===== src/rtl/gem_fiber_in.sv =====
// Receive-side deframer for the GEM trigger fiber: acquires A/B frame alignment on the K-code separator,
// reassembles the 56-bit payload, tracks the BC/F7/FB/FD rotation and keeps saturating error counters.
module gem_fiber_in #(
    parameter int LOCK_FRAMES = 8,
    parameter int UNLOCK_ERRS = 4,
    parameter int CNT_WIDTH   = 16
) (
    input  logic                 TRG_CLK80,
    input  logic                 TRG_RST,
    input  logic [31:0]          RX_DATA,
    input  logic [3:0]           RX_ISK,
    input  logic                 RX_READY,
    input  logic                 ERR_CNT_RST,
    output logic [55:0]          GEM_DATA,
    output logic                 GEM_OVERFLOW,
    output logic                 DATA_VALID,
    output logic                 LINK_LOCKED,
    output logic                 IDLE_SEEN,
    output logic [CNT_WIDTH-1:0] FRAME_ERR_CNT,
    output logic [CNT_WIDTH-1:0] SEQ_ERR_CNT,
    output logic [CNT_WIDTH-1:0] UNLOCK_CNT
);

    localparam logic [7:0]  K_BC = 8'hBC;
    localparam logic [7:0]  K_F7 = 8'hF7;
    localparam logic [7:0]  K_FB = 8'hFB;
    localparam logic [7:0]  K_FD = 8'hFD;
    localparam logic [7:0]  K_FC = 8'hFC;
    localparam logic [31:0] IDLE_WORD = 32'h50BC50BC;
    // The acquiring B word already completes one frame, so VERIFY needs LOCK_FRAMES-1 more.
    localparam logic [7:0]  LOCK_LAST   = 8'(LOCK_FRAMES - 2);
    localparam logic [7:0]  UNLOCK_LAST = 8'(UNLOCK_ERRS - 1);

    typedef enum logic [1:0] {ST_HUNT, ST_VERIFY, ST_LOCKED} state_t;

    function automatic logic [7:0] f_succ(input logic [7:0] sep);
        case (sep)
            K_BC:    f_succ = K_F7;
            K_F7:    f_succ = K_FB;
            K_FB:    f_succ = K_FD;
            default: f_succ = K_BC;
        endcase
    endfunction

    function automatic logic [CNT_WIDTH-1:0] f_sat_inc(input logic [CNT_WIDTH-1:0] cnt);
        f_sat_inc = (&cnt) ? cnt : cnt + 1'b1;
    endfunction

    state_t                r_state;
    logic                  r_phase;      // 0 = expecting A word, 1 = expecting B word
    logic [7:0]            r_exp_sep;
    logic [7:0]            r_good_cnt;
    logic [7:0]            r_bad_run;
    logic [31:0]           r_word_a;
    logic                  r_a_ok;
    logic [55:0]           r_gem_data;
    logic                  r_gem_ovf;
    logic                  r_valid;
    logic                  r_idle;
    logic [CNT_WIDTH-1:0]  r_frame_err_cnt;
    logic [CNT_WIDTH-1:0]  r_seq_err_cnt;
    logic [CNT_WIDTH-1:0]  r_unlock_cnt;

    logic [7:0] w_sep;
    logic       w_sep_ok;
    logic       w_is_a;
    logic       w_is_b;
    logic       w_is_idle;
    logic       w_good;
    logic       w_seq_mis;
    logic [7:0] w_exp_adv;

    state_t     w_state_nx;
    logic       w_phase_nx;
    logic [7:0] w_exp_nx;
    logic [7:0] w_good_nx;
    logic [7:0] w_bad_nx;
    logic       w_store_a;
    logic       w_deliver;
    logic       w_frame_err;
    logic       w_seq_err;
    logic       w_unlock;

    assign w_sep     = RX_DATA[7:0];
    assign w_sep_ok  = (w_sep == K_BC) || (w_sep == K_F7) || (w_sep == K_FB) ||
                       (w_sep == K_FD) || (w_sep == K_FC);
    assign w_is_a    = (RX_ISK == 4'b0000);
    assign w_is_b    = (RX_ISK == 4'b0001) && w_sep_ok;
    assign w_is_idle = (RX_DATA == IDLE_WORD) && (RX_ISK == 4'b0101);
    assign w_good    = r_a_ok && w_is_b;
    // FC stands in for whatever separator was due, so it never counts as a rotation error.
    assign w_seq_mis = (w_sep != K_FC) && (w_sep != r_exp_sep);
    assign w_exp_adv = (w_sep == K_FC) ? f_succ(r_exp_sep) : f_succ(w_sep);

    always_comb begin
        w_state_nx  = r_state;
        w_phase_nx  = ~r_phase;
        w_exp_nx    = r_exp_sep;
        w_good_nx   = r_good_cnt;
        w_bad_nx    = r_bad_run;
        w_store_a   = 1'b0;
        w_deliver   = 1'b0;
        w_frame_err = 1'b0;
        w_seq_err   = 1'b0;
        w_unlock    = 1'b0;
        if (!RX_READY) begin
            w_state_nx = ST_HUNT;
            w_phase_nx = 1'b0;
            w_unlock   = (r_state == ST_LOCKED);
        end else begin
            case (r_state)
                ST_HUNT: begin
                    w_phase_nx = 1'b0;
                    if (w_is_b) begin
                        w_state_nx = ST_VERIFY;
                        w_exp_nx   = w_exp_adv;
                        w_good_nx  = 8'd0;
                    end
                end
                ST_VERIFY: begin
                    if (w_is_idle) begin
                        w_state_nx = ST_HUNT;
                        w_phase_nx = 1'b0;
                    end else if (!r_phase) begin
                        w_store_a = 1'b1;
                    end else if (w_good) begin
                        w_exp_nx = w_exp_adv;
                        if (r_good_cnt == LOCK_LAST) begin
                            w_state_nx = ST_LOCKED;
                            w_bad_nx   = 8'd0;
                        end else begin
                            w_good_nx = r_good_cnt + 8'd1;
                        end
                    end else begin
                        w_state_nx = ST_HUNT;
                        w_phase_nx = 1'b0;
                    end
                end
                ST_LOCKED: begin
                    if (w_is_idle) begin
                        w_state_nx = ST_HUNT;
                        w_phase_nx = 1'b0;
                    end else if (!r_phase) begin
                        w_store_a = 1'b1;
                    end else if (w_good) begin
                        w_deliver = 1'b1;
                        w_exp_nx  = w_exp_adv;
                        w_seq_err = w_seq_mis;
                        w_bad_nx  = 8'd0;
                    end else begin
                        w_frame_err = 1'b1;
                        if (r_bad_run == UNLOCK_LAST) begin
                            w_state_nx = ST_HUNT;
                            w_phase_nx = 1'b0;
                            w_unlock   = 1'b1;
                        end else begin
                            w_bad_nx = r_bad_run + 8'd1;
                        end
                    end
                end
                default: begin
                    w_state_nx = ST_HUNT;
                    w_phase_nx = 1'b0;
                end
            endcase
        end
    end

    always_ff @(posedge TRG_CLK80) begin
        if (TRG_RST) begin
            r_state         <= ST_HUNT;
            r_phase         <= 1'b0;
            r_exp_sep       <= K_BC;
            r_good_cnt      <= 8'd0;
            r_bad_run       <= 8'd0;
            r_word_a        <= 32'd0;
            r_a_ok          <= 1'b0;
            r_gem_data      <= 56'd0;
            r_gem_ovf       <= 1'b0;
            r_valid         <= 1'b0;
            r_idle          <= 1'b0;
            r_frame_err_cnt <= '0;
            r_seq_err_cnt   <= '0;
            r_unlock_cnt    <= '0;
        end else begin
            r_state    <= w_state_nx;
            r_phase    <= w_phase_nx;
            r_exp_sep  <= w_exp_nx;
            r_good_cnt <= w_good_nx;
            r_bad_run  <= w_bad_nx;
            if (w_store_a) begin
                r_word_a <= RX_DATA;
                r_a_ok   <= w_is_a;
            end
            r_valid <= w_deliver;
            if (w_deliver) begin
                r_gem_data <= {r_word_a, RX_DATA[31:8]};
                r_gem_ovf  <= (w_sep == K_FC);
            end
            r_idle <= RX_READY && w_is_idle;
            if (ERR_CNT_RST) begin
                r_frame_err_cnt <= '0;
                r_seq_err_cnt   <= '0;
                r_unlock_cnt    <= '0;
            end else begin
                if (w_frame_err) r_frame_err_cnt <= f_sat_inc(r_frame_err_cnt);
                if (w_seq_err)   r_seq_err_cnt   <= f_sat_inc(r_seq_err_cnt);
                if (w_unlock)    r_unlock_cnt    <= f_sat_inc(r_unlock_cnt);
            end
        end
    end

    assign GEM_DATA      = r_gem_data;
    assign GEM_OVERFLOW  = r_gem_ovf;
    assign DATA_VALID    = r_valid;
    assign LINK_LOCKED   = (r_state == ST_LOCKED);
    assign IDLE_SEEN     = r_idle;
    assign FRAME_ERR_CNT = r_frame_err_cnt;
    assign SEQ_ERR_CNT   = r_seq_err_cnt;
    assign UNLOCK_CNT    = r_unlock_cnt;

endmodule


===== config.mk =====
export PLATFORM = ihp-sg13g2
export DESIGN_NAME = gem_fiber_in
export DESIGN_NICKNAME = d
export VERILOG_FILES = /design/src/rtl/gem_fiber_in.sv
export SDC_FILE = /design/constraint.sdc
export NUM_CORES = 1
export LEC_CHECK = 0
export BUFFER_PORTS_ARGS = -buffer_cell sg13g2_buf_4
export CAP_MARGIN = 20
export CORE_ASPECT_RATIO = 1.5
export CORE_MARGIN = 22
export CORE_UTILIZATION = 32
export CTS_CLUSTER_DIAMETER = 150
export DETAILED_ROUTE_END_ITERATION = 16
export GPL_TIMING_DRIVEN = 0
export PLACE_DENSITY_LB_ADDON = 0.25
export SLEW_MARGIN = 0
export SYNTH_ARGS = -nofsm -noshare
export SYNTH_HDL_FRONTEND = slang
export SYNTH_SLANG_ARGS = --single-unit

===== constraint.sdc =====
create_clock -name TRG_CLK80 -period 1.8 [get_ports TRG_CLK80]
set_clock_uncertainty 0.05 [all_clocks]
set_input_delay 0.09 -clock TRG_CLK80 [delete_from_list [all_inputs] [get_ports TRG_CLK80]]
set_output_delay 0.09 -clock TRG_CLK80 [all_outputs]
set_load 0.1 [all_outputs]

===== ihp-sg13g2_excerpts/config.mk =====
# From ihp-sg13g2/config.mk (excerpt)
# The design's config.mk overrides what is set with ?=.
export DONT_USE_CELLS += \
sg13g2_lgcp_1 \
sg13g2_sighold \
sg13g2_slgcp_1 \
sg13g2_dfrbp_2
export CORE_MARGIN ?= 17.5
export PLACE_DENSITY ?= 0.65
export MIN_ROUTING_LAYER    ?= Metal2
export MAX_ROUTING_LAYER    ?= Metal5

===== ihp-sg13g2_excerpts/tech.lef =====
# From ihp-sg13g2/lef/sg13g2_tech.lef (excerpt)
LAYER Metal1
  TYPE ROUTING ;
  DIRECTION HORIZONTAL ;
  PITCH 0.42 ;
  WIDTH 0.16 ;
END Metal1
LAYER Metal2
  TYPE ROUTING ;
  DIRECTION VERTICAL ;
  PITCH 0.48 ;
  WIDTH 0.20 ;
END Metal2
LAYER Metal3
  TYPE ROUTING ;
  DIRECTION HORIZONTAL ;
  PITCH 0.42 ;
  WIDTH 0.20 ;
END Metal3
LAYER Metal4
  TYPE ROUTING ;
  DIRECTION VERTICAL ;
  PITCH 0.48 ;
  WIDTH 0.20 ;
END Metal4
LAYER Metal5
  TYPE ROUTING ;
  DIRECTION HORIZONTAL ;
  PITCH 0.42 ;
  WIDTH 0.20 ;
END Metal5
# From ihp-sg13g2/lef/sg13g2_stdcell.lef (excerpt)
SITE CoreSite
  CLASS CORE ;
  SIZE 0.48 BY 3.78 ;
END CoreSite

===== ihp-sg13g2_excerpts/setRC.tcl =====
# From ihp-sg13g2/setRC.tcl (excerpt)
# Resistance in kohm and capacitance in pF, per um of wire. Final timing uses extracted values instead.
set_layer_rc -layer Metal2 -resistance 2.53519E-03 -capacitance 1.69121E-04
set_layer_rc -layer Metal3 -resistance 1.54329E-03 -capacitance 1.82832E-04
set_layer_rc -layer Metal4 -resistance 6.31424E-04 -capacitance 1.66454E-04
set_layer_rc -layer Metal5 -resistance 6.84051E-04 -capacitance 8.57431E-05
set_wire_rc -signal -resistance 2.07259E-03 -capacitance 1.73072E-04
set_wire_rc -clock -resistance 2.48603E-03 -capacitance 1.44812E-04

===== ihp-sg13g2_excerpts/cells.lib =====
/* Excerpt of the cell library that the flow read, with its values unchanged. Cells: for some kinds
   of gate, the type with the most instances after synthesis (run 1). It also covers part of the
   worst setup path after synthesis (run 1). Some of that path's arcs have their delay table, with
   only the index points near the path's slews and loads. Where several tables fit an arc's edges,
   the slowest sets its delay; tables that set no delay on this path are left out. Other cells,
   attributes and tables are omitted. */
/* ihp-sg13g2/lib/sg13g2_stdcell_typ_1p20V_25C.lib */
library (sg13g2_stdcell_typ_1p20V_25C) {
  delay_model : table_lookup;
  capacitive_load_unit (1,pf);
  leakage_power_unit : "1pW";
  time_unit : "1ns";
  voltage_unit : "1V";
  nom_temperature : 25;
  nom_voltage : 1.2;
  operating_conditions (sg13g2_stdcell_typ_1p20V_25C) {
    process : 1;
    temperature : 25;
    voltage : 1.2;
  }
  lu_table_template (TIMING_DELAY_7x7ds1) {
    variable_1 : input_net_transition;
    variable_2 : total_output_net_capacitance;
  }
  cell (sg13g2_a21oi_1) {
    area : 9.072;
    cell_leakage_power : 114.477;
    pin (Y) {
      direction : "output";
      function : "!((A1*A2)+B1)";
    }
    pin (A1) {
      direction : "input";
      capacitance : 0.00301392;
    }
    pin (A2) {
      direction : "input";
      capacitance : 0.00304949;
    }
    pin (B1) {
      direction : "input";
      capacitance : 0.00287829;
    }
  }
  cell (sg13g2_and3_1) {
    area : 12.7008;
    pin (X) {
      direction : "output";
      function : "(A*B*C)";
      timing () {
        related_pin : "B";
        timing_sense : positive_unate;
        timing_type : combinational;
        cell_rise (TIMING_DELAY_7x7ds1) {
          index_1 ("0.0186, 0.0966, 0.174");
          index_2 ("0.001, 0.0234, 0.039");
          values ( \
            "0.0991048, 0.174572, 0.218677", \
            "0.129781, 0.205969, 0.250111", \
            "0.152556, 0.230409, 0.27465" \
          );
        }
      }
    }
    pin (A) {
      direction : "input";
      capacitance : 0.00253572;
    }
    pin (B) {
      direction : "input";
      capacitance : 0.00251441;
    }
    pin (C) {
      direction : "input";
      capacitance : 0.00252248;
    }
  }
  cell (sg13g2_buf_1) {
    area : 7.2576;
    cell_leakage_power : 110.317;
    pin (X) {
      direction : "output";
      function : "A";
      timing () {
        related_pin : "A";
        timing_sense : positive_unate;
        timing_type : combinational;
        cell_fall (TIMING_DELAY_7x7ds1) {
          index_1 ("0.0186, 0.0966, 0.174, 0.3294");
          index_2 ("0.001, 0.0234, 0.039, 0.0648");
          values ( \
            "0.0526983, 0.107891, 0.142774, 0.200168", \
            "0.0854813, 0.142136, 0.177085, 0.234525", \
            "0.105421, 0.163464, 0.198522, 0.256115", \
            "0.132725, 0.194589, 0.229552, 0.287209" \
          );
        }
      }
    }
    pin (A) {
      direction : "input";
      capacitance : 0.00226339;
    }
  }
  cell (sg13g2_dfrbpq_1) {
    area : 48.9888;
    cell_leakage_power : 510.516;
    pin (Q) {
      direction : "output";
      function : "IQ";
      timing () {
        related_pin : "CLK";
        timing_sense : non_unate;
        timing_type : rising_edge;
        cell_rise (TIMING_DELAY_7x7ds1) {
          index_1 ("0.0186, 0.0966");
          index_2 ("0.0648, 0.108, 0.18");
          values ( \
            "0.336742, 0.456284, 0.655461", \
            "0.374646, 0.494267, 0.693571" \
          );
        }
      }
    }
    pin (CLK) {
      direction : "input";
      capacitance : 0.00276968;
    }
    pin (D) {
      direction : "input";
      capacitance : 0.00141962;
    }
    pin (RESET_B) {
      direction : "input";
      capacitance : 0.00508666;
    }
    ff (IQ,IQN) {
      clear : "RESET_B'";
      clocked_on : "CLK";
      next_state : "D";
    }
  }
  cell (sg13g2_nand2_1) {
    area : 7.2576;
    cell_leakage_power : 81.2456;
    pin (Y) {
      direction : "output";
      function : "!(A*B)";
    }
    pin (A) {
      direction : "input";
      capacitance : 0.00288593;
    }
    pin (B) {
      direction : "input";
      capacitance : 0.00297812;
    }
  }
  cell (sg13g2_nand4_1) {
    area : 10.8864;
    pin (Y) {
      direction : "output";
      function : "!(A*B*C*D)";
      timing () {
        related_pin : "C";
        timing_sense : negative_unate;
        timing_type : combinational;
        cell_fall (TIMING_DELAY_7x7ds1) {
          index_1 ("0.174, 0.3294, 0.6408, 1.263");
          index_2 ("0.001, 0.0234, 0.039");
          values ( \
            "0.122763, 0.31317, 0.436788", \
            "0.149237, 0.359991, 0.487556", \
            "0.184844, 0.43981, 0.57861", \
            "0.231357, 0.56474, 0.728882" \
          );
        }
      }
    }
    pin (A) {
      direction : "input";
      capacitance : 0.00287103;
    }
    pin (B) {
      direction : "input";
      capacitance : 0.00301034;
    }
    pin (C) {
      direction : "input";
      capacitance : 0.00302907;
    }
    pin (D) {
      direction : "input";
      capacitance : 0.00299934;
    }
  }
  cell (sg13g2_nor2_1) {
    area : 7.2576;
    cell_leakage_power : 82.9235;
    pin (Y) {
      direction : "output";
      function : "!(A+B)";
    }
    pin (A) {
      direction : "input";
      capacitance : 0.00304068;
    }
    pin (B) {
      direction : "input";
      capacitance : 0.00291906;
    }
  }
  cell (sg13g2_nor2_2) {
    area : 10.8864;
    pin (Y) {
      direction : "output";
      function : "!(A+B)";
      timing () {
        related_pin : "B";
        timing_sense : negative_unate;
        timing_type : combinational;
        cell_fall (TIMING_DELAY_7x7ds1) {
          index_1 ("0.0966, 0.174");
          index_2 ("0.001, 0.0234");
          values ( \
            "0.0386333, 0.0870498", \
            "0.0485818, 0.112864" \
          );
        }
      }
    }
    pin (A) {
      direction : "input";
      capacitance : 0.00580332;
    }
    pin (B) {
      direction : "input";
      capacitance : 0.00560432;
    }
  }
  cell (sg13g2_xor2_1) {
    area : 14.5152;
    pin (X) {
      direction : "output";
      function : "(A^B)";
      timing () {
        related_pin : "B";
        timing_sense : positive_unate;
        timing_type : combinational;
        when : "!A";
        cell_rise (TIMING_DELAY_7x7ds1) {
          index_1 ("0.0186, 0.0966, 0.174");
          index_2 ("0.001, 0.0234");
          values ( \
            "0.0748588, 0.203347", \
            "0.106176, 0.236836", \
            "0.127468, 0.258204" \
          );
        }
      }
    }
    pin (A) {
      direction : "input";
      capacitance : 0.00574527;
    }
    pin (B) {
      direction : "input";
      capacitance : 0.00513561;
    }
  }
}

# Word-level counts from Yosys, hierarchy flattened
# Cells that the tools add are included.
totals:
  reg_bits: 167
  latchBits: 0
  output_inout_bits: 108
  wordCells: 151
  memories: 0
  rom_bits: 0
  in_bits: 40
  ramBits: 0
classes:
  order_cmp: 0
  shifts: 0
  div: 0
  mul: 0
  n_reduce_logical: 27
  n_mux: 66
  n_addsub: 5
  eq_ne: 34
  bitwise: 5
op_table:
  columns: ["operator", "n"]
  rows:
  - ["2-to-1 mux 8 bit", 18]
  - ["== test 8 bit, second input constant", 8]
  - ["adder 16 x 1 -> 16 bit, second input constant", 3]
  - ["one-hot mux 8 bit (2 select lines)", 3]
  - ["AND reduction 16 bit", 3]
  - ["one-hot mux 7 bit (3 select lines)", 2]
  - ["== test 32 x 31 -> 1 bit, second input constant", 1]
  - ["2-to-1 mux 1 bit", 32]
  - ["2-to-1 mux 2 bit", 9]
  - ["adder 8 x 1 -> 8 bit, second input constant", 2]
  - ["inequality test 2 bit, second input constant", 8]
  - ["AND reduction 6 bit", 2]
  - ["inequality test 3 bit, second input constant", 3]
  - ["AND reduction 9 bit", 1]
  - ["== test 8 x 2 -> 1 bit, second input constant", 1]
  - ["== test 8 x 3 -> 1 bit, second input constant", 1]
  - ["inequality test 8 bit", 1]
  - ["inequality test 8 bit, second input constant", 1]
  - ["AND reduction 7 bit", 1]
  - ["inequality test 2 x 1 -> 1 bit, second input constant", 3]
  - ["inequality test 3 x 1 -> 1 bit, second input constant", 2]
  - ["one-hot mux 2 bit (3 select lines)", 1]
  - ["AND reduction 2 bit", 3]
  - ["nonzero test 2 bit", 3]
  - ["12 further kinds", 25]

# Depth between registers and ports, before layout
# Gate-level depths: netlist (run 1).
logic_depth:
  depth_word: 13
  mapped_depth: 11
  mapped_depth_nobuf: 8

# Worst setup path after synthesis (run 1)
# No wires, ideal clock.
synth_path:
  path_kind: "register to register"
  start: "register r_seq_err_cnt[2] (netlist: SEQ_ERR_CNT[2])"
  end: "register r_seq_err_cnt[1] (netlist: SEQ_ERR_CNT[1])"
  slack_ps: -54
  period_less_slack_ps: 1854
  required_ps: 1626
  arrival_ps: 1680
  path_stages_with_launch: 10
  setup_ps: 124
  path_buffers: 2
  path_cell_list: "dfrbpq_1 > nand4_1 > nor3_2 > and3_1 > nand3_1 > buf_1 > buf_1 > nand3_1 > xor2_1 > nor2_2"
synth_between:
  elab_chain_len: 3
synth_rtl:
  columns: ["element", "line_no", "text"]
  rows:
  - ["start: declaration", "61", "logic [CNT_WIDTH-1:0] r_seq_err_cnt;"]
  - ["start signal: assignment", "207", "if (w_seq_err) r_seq_err_cnt <= f_sat_inc(r_seq_err_cnt);"]
  - ["AND reduction 16 bit", "46", "f_sat_inc = (&cnt) ? cnt : cnt + 1'b1;"]
  - ["inverter 1 bit (no source line)", null, null]
  - ["AND reduction 2 bit (no source line)", null, null]
# No other way between the ends.
# A chain may end at the register's enable or synchronous reset.

# Worst setup path in the final report (run 1)
layout_path:
  start: "input RX_DATA[3]"
  end: "register r_unlock_cnt[9] (netlist: UNLOCK_CNT[9])"
layout_between:
  elab_chain_len: 13
  elab_cells_between_ends: 19
  cone_classes: "eq/ne: 6; mux: 5; reduce/logical: 8"
layout_rtl:
  columns: ["element", "line_no", "text"]
  rows:
  - ["start: declaration", "10", "input logic [31:0] RX_DATA,"]
  - ["== test 8 bit", "85", "assign w_sep_ok = (w_sep == K_BC) || (w_sep == K_F7) || (w_sep == K_FB) ||"]
  - ["logical OR 1 bit (3 in a row)", "85", null]
  - ["logical OR 1 bit", "86", "(w_sep == K_FD) || (w_sep == K_FC);"]
  - ["logical AND 1 bit", "88", "assign w_is_b = (RX_ISK == 4'b0001) && w_sep_ok;"]
  - ["logical AND 1 bit", "90", "assign w_good = r_a_ok && w_is_b;"]
  - ["2-to-1 mux 1 bit", "145", "end else if (w_good) begin"]
  - ["2-to-1 mux 1 bit", "143", "end else if (!r_phase) begin"]
  - ["2-to-1 mux 1 bit (*)", "140", "if (w_is_idle) begin"]
  - ["2-to-1 mux 1 bit (*)", "111", "case (r_state)"]
  - ["2-to-1 mux 1 bit (*)", "106", "if (!RX_READY) begin"]
  - ["AND reduction 2 bit (no source line) (*)", null, null]
  - ["end signal: assignment", "208", "if (w_unlock) r_unlock_cnt <= f_sat_inc(r_unlock_cnt);"]
  - ["end: declaration", "62", "logic [CNT_WIDTH-1:0] r_unlock_cnt;"]
# Every way passes the cells marked *; elsewhere a longest branch is shown, timed or not.

# The excerpt's cells in the synthesized netlist (run 1)
synth_cells_by_type:
  columns: ["cell_type", "n", "total_area_um2"]
  rows:
  - ["nand2_1", 214, 1553.1]
  - ["dfrbpq_1", 163, 7985.2]
  - ["a21oi_1", 130, 1179.4]
  - ["buf_1", 58, 420.9]
  - ["nor2_1", 56, 406.4]
  - ["nand4_1", 40, 435.5]
  - ["xor2_1", 14, 203.2]
  - ["and3_1", 8, 101.6]
  - ["nor2_2", 6, 65.3]
  - ["types not in the excerpt (28)", 268, 2752.2]
  - ["all cells", 957, 15102.8]

# Worst setup path after synthesis (run 1), arc by arc
# No wires, ideal clock.
synth_path_start:
  path_kind: "register to register"
  launch_clock_arrival_ns: 0.0000
synth_path_arcs:
  columns: ["cell_type", "pins", "edges", "input_transition_ns", "fanout", "output_load_pF", "cell_delay_ns", "out_arrival_ns"]
  rows:
  - ["dfrbpq_1", "CLK->Q", "rise->rise", 0.0000, 5, 0.1144, 0.4649, 0.4649]
  - ["nand4_1", "C->Y", "rise->fall", 0.4679, 2, 0.0088, 0.2456, 0.7104]
  - ["nor3_2", "B->Y", "fall->rise", 0.1970, 6, 0.0182, 0.1910, 0.9014]
  - ["and3_1", "B->X", "rise->rise", 0.1682, 4, 0.0118, 0.1885, 1.0899]
  - ["nand3_1", "C->Y", "rise->fall", 0.0756, 1, 0.0022, 0.0836, 1.1736]
  - ["buf_1", "A->X", "fall->fall", 0.1082, 5, 0.0137, 0.1208, 1.2944]
  - ["buf_1", "A->X", "fall->fall", 0.0534, 10, 0.0286, 0.1349, 1.4293]
  - ["nand3_1", "C->Y", "fall->rise", 0.0956, 1, 0.0052, 0.0760, 1.5053]
  - ["xor2_1", "B->X", "rise->rise", 0.0922, 1, 0.0058, 0.1321, 1.6374]
  - ["nor2_2", "B->Y", "rise->fall", 0.1210, 1, 0.0014, 0.0428, 1.6802]
synth_path_end:
  arrival_ns: 1.6802
  required_ns: 1.6262
  slack_ns: -0.0540

==> results.json, run 1 <==
{
  "slowest_stage": "dlygate4sd3_1",
  "tapCellCount": 0,
  "grt_usage": 0.07576,
  "intPower_mw": 7.676,
  "drtIter0Drc": 352,
  "cp-start-kind": "primary input",
  "wl_per_cell_um": 27.49,
  "ant_nets": 0,
  "remaining_drc_errors": 0,
  "grt_overflow": 0,
  "dpl-instance-area_mm2": 0.01871,
  "clockBufferDepth": 3,
  "rr_worst_depth": 10,
  "final_area_mm2": 0.02121,
  "hp-start": "RX_DATA[6]",
  "crit_buf_inv": 5,
  "switching_share": 0.1550,
  "power.density_mw_per_mm2": 428.4,
  "violations": "fanout limit",
  "r2r_start": "SEQ_ERR_CNT[3]",
  "wirelength_um": 38880,
  "synth_seq_cells": 163,
  "antenna_found_initial": 0,
  "clkPwrFrac": 0.427,
  "cp-end-kind": "register",
  "critical_path.cell_chain": "dlygate4sd3_1 > buf_8 > nor2b_2 > o21ai_1 > a21oi_1 > a221oi_1 > buf_2 > nor2b_2 > buf_2 > buf_2 > nor4_2 > mux2_1",
  "tns_ns": 0,
  "synthTopCellsByArea": "dfrbpq_1 53%, nand2_1 10%, a21oi_1 7.8%, nand4_1 2.9%, buf_1 2.8%",
  "r2r-end": "SEQ_ERR_CNT[9]",
  "crit_required_ns": 2.00,
  "dieArea_mm2": 0.06864,
  "place_inst": 1309,
  "clk_latency_ns": 0.37,
  "critPathMaxStageDelay_ns": 0.41,
  "synth_top_area_cell": "dfrbpq_1",
  "core_mm2": 0.04687,
  "p_leak_nw": 1723,
  "final.period_utilization": 0.9531,
  "fin_cells": 1414,
  "final_layout_size_suffix_gt1_frac": 0.1853,
  "path_class": "primary input to register",
  "cts.htree.levels": 5,
  "die_h_um": 310.1,
  "final_cell_mix": "212 x nand2_1, 163 x tiehi, 155 x buf_4, 154 x dfrbpq_1, 130 x a21oi_1",
  "holdPathEnd": "r_exp_sep[3]",
  "grt_pass1_wl_um": 58600,
  "std_cell_rows": 70,
  "maxSlewViolCount": 0,
  "cts.sinks": 163,
  "hold_violations": 0,
  "grt_pass1_vias": 8134,
  "syn_inst": 957,
  "synth_warnings": 1,
  "r2r_slack_ns": 0.10,
  "dieWidth_um": 221.4,
  "pwr-share-comb": 0.032,
  "port_buffers": 143,
  "finalWeightedCongestion": 0.5324,
  "relSlewSlack": 0.8550,
  "syn_avg_cell_area_um2": 15.78,
  "cts_tree": "built",
  "fmax_mhz": 582.9,
  "start_util": 0.3223,
  "ys_seq_area_frac": 0.5287,
  "power_frac_seq": 0.541,
  "grt_max_degree": 17,
  "setup_ws_ns": 0.08448,
  "synth_cell_types": 37,
  "crit_path_frequent_cell": "buf_2",
  "via_per_inst": 5.588,
  "drv_fanout": 1,
  "dr.pass1.iters": 4,
  "clockRootBuffer": "buf_8",
  "hold-path-cell-count": 4,
  "min_path_type": "primary input to register",
  "p_switching_mw": 1.409,
  "critPathTopFamily": "buffers and inverters",
  "vias": 7901,
  "io-pin-count": 148,
  "layout-area-overhead-vs-synth_pct": 40.44,
  "synth_top_area_share": 0.5287,
  "cap_violations": 0,
  "arrival_ns": 1.92,
  "cts_buffers": 49,
  "path_clk_slew_ns": 0.03,
  "layout_min_cycle_time_ns": 1.716,
  "worstMarginPinSlew_ns": 0.3636,
  "peakVddDrop_mv": 14.57,
  "status": "finished with violations",
  "worst-path-max-fanout": 8,
  "nets": 1452,
  "place_ws_ns": -0.8061,
  "setup_viol": 0,
  "final_common_cell": "nand2_1",
  "netlist_area_mm2": 0.01510,
  "hpwl_um": 30140,
  "antenna_cells": 0
}
## through the flow
stage,hold WS (ns),util,total power [mW]
after CTS,0.002157,0.4485,9.146
after detailed placement,0.2228,0.3992,5.187
after global placement,0.2202,0.3919,5.170
after floorplan,0.1458,-,5.069
after global routing,0.002980,0.4526,9.344
final,0.03089,0.4526,9.087
## repair_timing
| action | CTS | global route |
|---|---|---|
| hold buffers | 36 | 0 |
| endpoints found under the setup margin | 131 | 109 |
| cloned | 0 | 0 |
| pin swaps | 6 | 7 |
| setup buffers | 7 | 11 |
| gates resized for setup | 32 | 21 |
| endpoints found under the hold margin | 59 | 0 |
## cell usage after synthesis
cell and count:
nor2b_2 3, nand3_1 32, nor2b_1 13, nor3_1 17, a21o_1 6, or4_1 7, dfrbpq_1 163, nor3_2 1
a21oi_1 130, nor2_2 6, xnor2_1 13, nand2_1 214, buf_4 3, inv_1 28, a221oi_1 6, or3_1 8
and4_1 8, xor2_1 14, buf_2 8, buf_1 58, nand4_1 40, buf_8 3, or2_1 7, nor2_1 56
nor4_1 16, inv_2 1, o21ai_1 30, nand3b_1 5, and3_2 1, nand2b_1 14, a21oi_2 1, mux2_1 2
tiehi 1, and3_1 8, and2_1 25, a22oi_1 7, nor4_2 2
## kinds of logic after synthesis
logic type | Yosys count | synth area share
DFF | 163 | 0.5287
xor gates and xnor gates | 27 | 0.02595
and+or+nand+nor | 483 | 0.2787
muxes | 2 | 0.002403
buffers and inverters | 101 | 0.05082
AOI/OAI and AO/OA | 180 | 0.1129
other | 1 | 0.0004805
## per-layer routing
layer	track usage	vias to the layer above	wire (um)
Metal5	0	-	0
Metal4	0.002212	0	1012
Metal3	0.1131	136	16280
Metal2	0.1961	3625	21580
Metal1	-	4140	-
## state kept, by name (all words and copies together) (netlist names)
signal / count
GEM_DATA: 56
r_word_a: 32
FRAME_ERR_CNT: 16
SEQ_ERR_CNT: 16
UNLOCK_CNT: 16
r_bad_run: 8
r_good_cnt: 8
r_exp_sep: 4
r_state: 2
DATA_VALID: 1
GEM_OVERFLOW: 1
IDLE_SEEN: 1
r_a_ok: 1
r_phase: 1
## tightest hold or removal path: stages
cell and delay (ns):
buf_4 0.08, a21o_1 0.13, nand2_1 0.04, nand3_1 0.07
## how the worst max path moves through the flow
stage	from	end	slack, ns	cells after the start
floorplan	SEQ_ERR_CNT[7]	SEQ_ERR_CNT[9]	0.01	9
finish	RX_DATA[3]	UNLOCK_CNT[9]	0.08	12
CTS	RX_DATA[4]	UNLOCK_CNT[13]	0.0001	13
detailed placement	r_state[0]	SEQ_ERR_CNT[6]	-0.81	13
global placement	r_state[0]	SEQ_ERR_CNT[6]	-0.22	10
global route	r_state[0]	SEQ_ERR_CNT[6]	-0.005	15
## area by class of cell
| class | count | area, um2 |
|---|---|---|
| repair buffers | 244 | 3302 |
| clock buffers | 50 | 1511 |
| plain buffers | 70 | 616.9 |
| flip-flops and latches | 163 | 8002 |
| clock inverters | 3 | 16.33 |
| multi-input cells | 692 | 6410 |
| fillers | 2865 | 25660 |
| inverters | 29 | 168.7 |
| tie cells | 163 | 1183 |
## power groups by stage
| stage | combinational (mW) | sequential (mW) | clock [mW] |
|---|---|---|---|
| final | 0.291 | 4.91 | 3.88 |
| after floorplan | 0.115 | 4.95 | 0 |
| after CTS | 0.284 | 4.91 | 3.95 |
| after global routing | 0.322 | 4.91 | 4.11 |
| after global placement | 0.216 | 4.95 | 0 |
| after detailed placement | 0.233 | 4.95 | 0 |
(Power assumes the default switching activity.)
==> run 2, diff against run 1 <==
--- a/config.mk
+++ b/config.mk
@@ -13,6 +13,7 @@
 export CTS_CLUSTER_DIAMETER = 150
 export DETAILED_ROUTE_END_ITERATION = 16
 export GPL_TIMING_DRIVEN = 0
+export HOLD_SLACK_MARGIN = 0.12
 export PLACE_DENSITY_LB_ADDON = 0.25
 export SLEW_MARGIN = 0
 export SYNTH_ARGS = -nofsm -noshare
==> results.json, run 2 (same netlist as run 1, synthesis figures left out) <==
{
  "power.density_mw_per_mm2": 425.6,
  "grt_max_degree": 17,
  "clockBufferDepth": 3,
  "crit_required_ns": 2.00,
  "ant_nets": 0,
  "peakVddDrop_mv": 14.49,
  "relSlewSlack": 0.8551,
  "grt_usage": 0.07606,
  "cts_tree": "built",
  "cp-start-kind": "primary input",
  "worstMarginPinSlew_ns": 0.3634,
  "clk_latency_ns": 0.38,
  "violations": "fanout limit",
  "dieWidth_um": 221.4,
  "dieArea_mm2": 0.06864,
  "drtIter0Drc": 361,
  "r2r_slack_ns": 0.10,
  "setup_viol": 0,
  "cts.sinks": 163,
  "p_leak_nw": 1715,
  "final_util": 0.4561,
  "hpwl_um": 30140,
  "remaining_drc_errors": 0,
  "dr.pass1.iters": 4,
  "final_layout_size_suffix_gt1_frac": 0.1847,
  "worst-path-max-fanout": 8,
  "wl_per_cell_um": 27.39,
  "setup_ws_ns": 0.05844,
  "vias": 7907,
  "arrival_ns": 1.94,
  "grt_overflow": 0,
  "whs_ns": 0.1223,
  "antenna_found_initial": 0,
  "path_class": "primary input to register",
  "final_common_cell": "nand2_1",
  "path_clk_slew_ns": 0.03,
  "min_path_type": "primary input to register",
  "largest_reg_flops": 56,
  "core_mm2": 0.04687,
  "grt_pass1_wl_um": 58960,
  "hold_violations": 0,
  "wirelength_um": 39000,
  "via_per_inst": 5.553,
  "layout-area-overhead-vs-synth_pct": 41.53,
  "finalWeightedCongestion": 0.5324,
  "nets": 1462,
  "cts_buffers": 49,
  "fmax_mhz": 574.2,
  "maxSlewViolCount": 0,
  "final_cell_mix": "212 x nand2_1, 163 x tiehi, 155 x buf_4, 154 x dfrbpq_1, 130 x a21oi_1",
  "fillers": 2865,
  "layout_min_cycle_time_ns": 1.742,
  "power_mw": 9.098,
  "grt_pass1_vias": 8180,
  "start_util": 0.3223,
  "final.period_utilization": 0.9675,
  "clockRootBuffer": "buf_8",
  "std_cell_rows": 70,
  "io-pin-count": 148,
  "cp-end-kind": "register",
  "die_h_um": 310.1,
  "place_ws_ns": -0.8061,
  "tapCellCount": 0,
  "cts.htree.levels": 5,
  "port_buffers": 143,
  "cap_violations": 0,
  "drv_fanout": 1,
  "antenna_cells": 0,
  "status": "finished with violations"
}
[run 2: layer usage]
layer   GRT usage  wire [um]  up-vias
Metal2     0.1978      21580     3582
Metal5          0          0        -
Metal1          -          -     4167
Metal4   0.001896       1121        0
Metal3     0.1132      16300      158
[run 2: where the power goes]
part	internal, mW	total [mW]	switching, mW
Combinational	0.125	0.298	0.172
Sequential	4.91	4.91	0.00332
Clock	2.65	3.89	1.24
[run 2: worst paths after layout]
path | start | cells after the start | endpoint
worst max register to register | r_state[0] | 15 | GEM_DATA[16]
worst max-delay path | RX_DATA[5] | 14 | GEM_DATA[16]
worst min register to register | GEM_DATA[43] | 2 | GEM_DATA[43]
worst min-delay path | RX_DATA[18] | 5 | IDLE_SEEN
[run 2: what timing repair did]
action	CTS	global route
hold buffers	46	0
setup endpoints to repair	131	110
setup buffers	7	11
pin swaps	6	7
gates resized for setup	32	22
endpoints found under the hold margin	70	0
[run 2: final cells by class]
class                      instances  area [um2]  share of cell area
inverter                          29       168.7            0.007894
clock inverter                     3       16.33           0.0007639
clock buffer                      50        1511             0.07071
timing repair buffer             254        3466              0.1621
buffer                            70       618.7             0.02894
tie                              163        1183             0.05534
sequential                       163        8002              0.3743
multi-input combinational        692        6410              0.2999
[run 2: metrics by stage]
step,TNS (ns),cell area [um2],std cells
after floorplan,0,16290,1119
after global placement,-6.722,18370,1262
after detailed placement,-49.70,18710,1309
after CTS,0,21180,1414
after global routing,-0.004991,21380,1424
final,0,21380,1424
[run 2: worst max-delay path, cell delays in order]
cell	delay, ns
dlygate4sd3_1	0.36
buf_4	0.10
and3_2	0.15
buf_8	0.08
nand4_1	0.15
a21o_1	0.15
buf_4	0.10
nor2_1	0.09
buf_2	0.12
buf_4	0.13
buf_4	0.12
buf_4	0.12
nand2_1	0.08
a21oi_1	0.09
==> run 3, diff against run 2 <==
==> constraint.sdc (replaced) <==
create_clock -name TRG_CLK80 -period 1.8 [get_ports TRG_CLK80]
set_clock_uncertainty 0.05 [all_clocks]
set_input_delay 0.09 -clock TRG_CLK80 [delete_from_list [all_inputs] [get_ports TRG_CLK80]]
set_output_delay 0.09 -clock TRG_CLK80 [all_outputs]
set_load 0.02 [all_outputs]
==> results.json, run 3 (same netlist as run 1, synthesis figures left out) <==
{
  "status": "finished with violations",
  "violations": "fanout limit",
  "p_leak_nw": 1709,
  "crit_path_frequent_cell": "buf_4",
  "grt_pass1_wl_um": 58450,
  "hold_violations": 0,
  "cts.htree.levels": 5,
  "place_ws_ns": -0.7578,
  "power_mw": 9.105,
  "dpl-instance-area_mm2": 0.01870,
  "fillers": 2828,
  "final_layout_size_suffix_gt1_frac": 0.1759,
  "setup_ws_ns": 0.07725,
  "final_common_cell": "nand2_1",
  "dieWidth_um": 221.4,
  "final_cell_mix": "212 x nand2_1, 163 x tiehi, 160 x dfrbpq_1, 151 x buf_4, 130 x a21oi_1",
  "r2r_start": "SEQ_ERR_CNT[2]",
  "fmax_mhz": 580.5,
  "layout-area-overhead-vs-synth_pct": 43.18,
  "ff_latch_area_mm2": 0.007991,
  "via_per_inst": 5.632,
  "wirelength_um": 39010,
  "clk_latency_ns": 0.38,
  "layout_min_cycle_time_ns": 1.723,
  "nets": 1483,
  "tapCellCount": 0,
  "place_inst": 1309,
  "cp-end-kind": "register",
  "crit_buf_inv": 7,
  "cp-start-kind": "primary input",
  "grt_pass1_vias": 8138,
  "antenna_found_initial": 0,
  "grt_max_degree": 17,
  "final.period_utilization": 0.9571,
  "finalWeightedCongestion": 0.5288,
  "hp-start": "RX_DATA[19]",
  "antenna_cells": 0,
  "start_util": 0.3223,
  "multi_input_area_mm2": 0.006387,
  "worstMarginPinSlew_ns": 0.3608,
  "crit_required_ns": 2.00,
  "clockRootBuffer": "buf_8",
  "power.density_mw_per_mm2": 421.1,
  "port_buffers": 143,
  "critPathMaxStageDelay_ns": 0.40,
  "largest_reg_flops": 56,
  "cap_violations": 0,
  "io-pin-count": 148,
  "drv_fanout": 1,
  "path_class": "primary input to register",
  "drtIter0Drc": 397,
  "fin_cells": 1444,
  "whs_ns": 0.1296,
  "grt_overflow": 0,
  "cp-startpoint": "RX_DATA[3]",
  "relSlewSlack": 0.8561,
  "maxSlewViolCount": 0,
  "remaining_drc_errors": 0,
  "tns_ns": 0,
  "min_path_type": "primary input to register",
  "arrival_ns": 1.93,
  "slowest_stage": "dlygate4sd3_1",
  "std_cell_rows": 70,
  "path_clk_slew_ns": 0.03,
  "grt_usage": 0.07526,
  "hpwl_um": 30070,
  "ant_nets": 0,
  "wl_per_cell_um": 27.02,
  "dieArea_mm2": 0.06864,
  "critical_path.cell_chain": "dlygate4sd3_1 > buf_8 > nor2b_2 > o21ai_1 > a21o_1 > buf_4 > or2_1 > buf_2 > buf_4 > buf_2 > buf_4 > nand2_1 > a21oi_1",
  "dr.pass1.iters": 5,
  "final_area_mm2": 0.02162,
  "cts.sinks": 163,
  "final_util": 0.4614,
  "peakVddDrop_mv": 9.488,
  "critPathTopFamily": "buffers and inverters",
  "vias": 8132,
  "core_mm2": 0.04687,
  "die_h_um": 310.1,
  "cts_buffers": 49,
  "setup_viol": 0,
  "worst-path-max-fanout": 8,
  "clockBufferDepth": 3,
  "cts_tree": "built"
}
[run 3: area by class of cell]
class / count / share of cell area
Inverter: 29 / 0.008139
Buffer: 69 / 0.02895
Multi-Input combinational cell: 692 / 0.2954
Clock buffer: 49 / 0.06956
Tie cell: 163 / 0.05471
Timing Repair Buffer: 276 / 0.1730
Clock inverter: 3 / 0.0007552
Sequential cell: 163 / 0.3695
[run 3: metal layers]
metal   GRT usage  vias up  wire length [um]
Metal3     0.1128      178             16400
Metal4   0.001391        0              1019
Metal2     0.1951     3752             21590
Metal5          0        -                 0
Metal1          -     4202                 -
[run 3: what timing repair did]
| action | 4_1_cts | 5_1_grt |
|---|---|---|
| endpoints found under the hold margin | 70 | 1 |
| gates resized for setup | 25 | 30 |
| setup buffers | 6 | 29 |
| hold buffers | 50 | 1 |
| setup endpoints to repair | 129 | 97 |
| pin swaps | 6 | 14 |
[run 3: worst min-delay path, cell delays in order]
cell,delay [ns]
buf_4,0.06
and3_1,0.08
and4_1,0.14
nand2_1,0.08
nor2b_1,0.06
[run 3: path summary, 6_finish.rpt]
| check | end | slack [ns] | cells past startpoint |
|---|---|---|---|
| min | IDLE_SEEN | 0.13 | 5 |
| max reg2reg | SEQ_ERR_CNT[13] | 0.09 | 10 |
| min reg2reg | GEM_DATA[31] | 0.24 | 2 |
| max | GEM_DATA[55] | 0.08 | 13 |
[run 3: where the power goes]
| part | switching, mW | total (mW) | internal [mW] |
|---|---|---|---|
| Clock | 1.25 | 3.89 | 2.64 |
| Combinational | 0.173 | 0.301 | 0.127 |
| Sequential | 0.00367 | 4.91 | 4.91 |
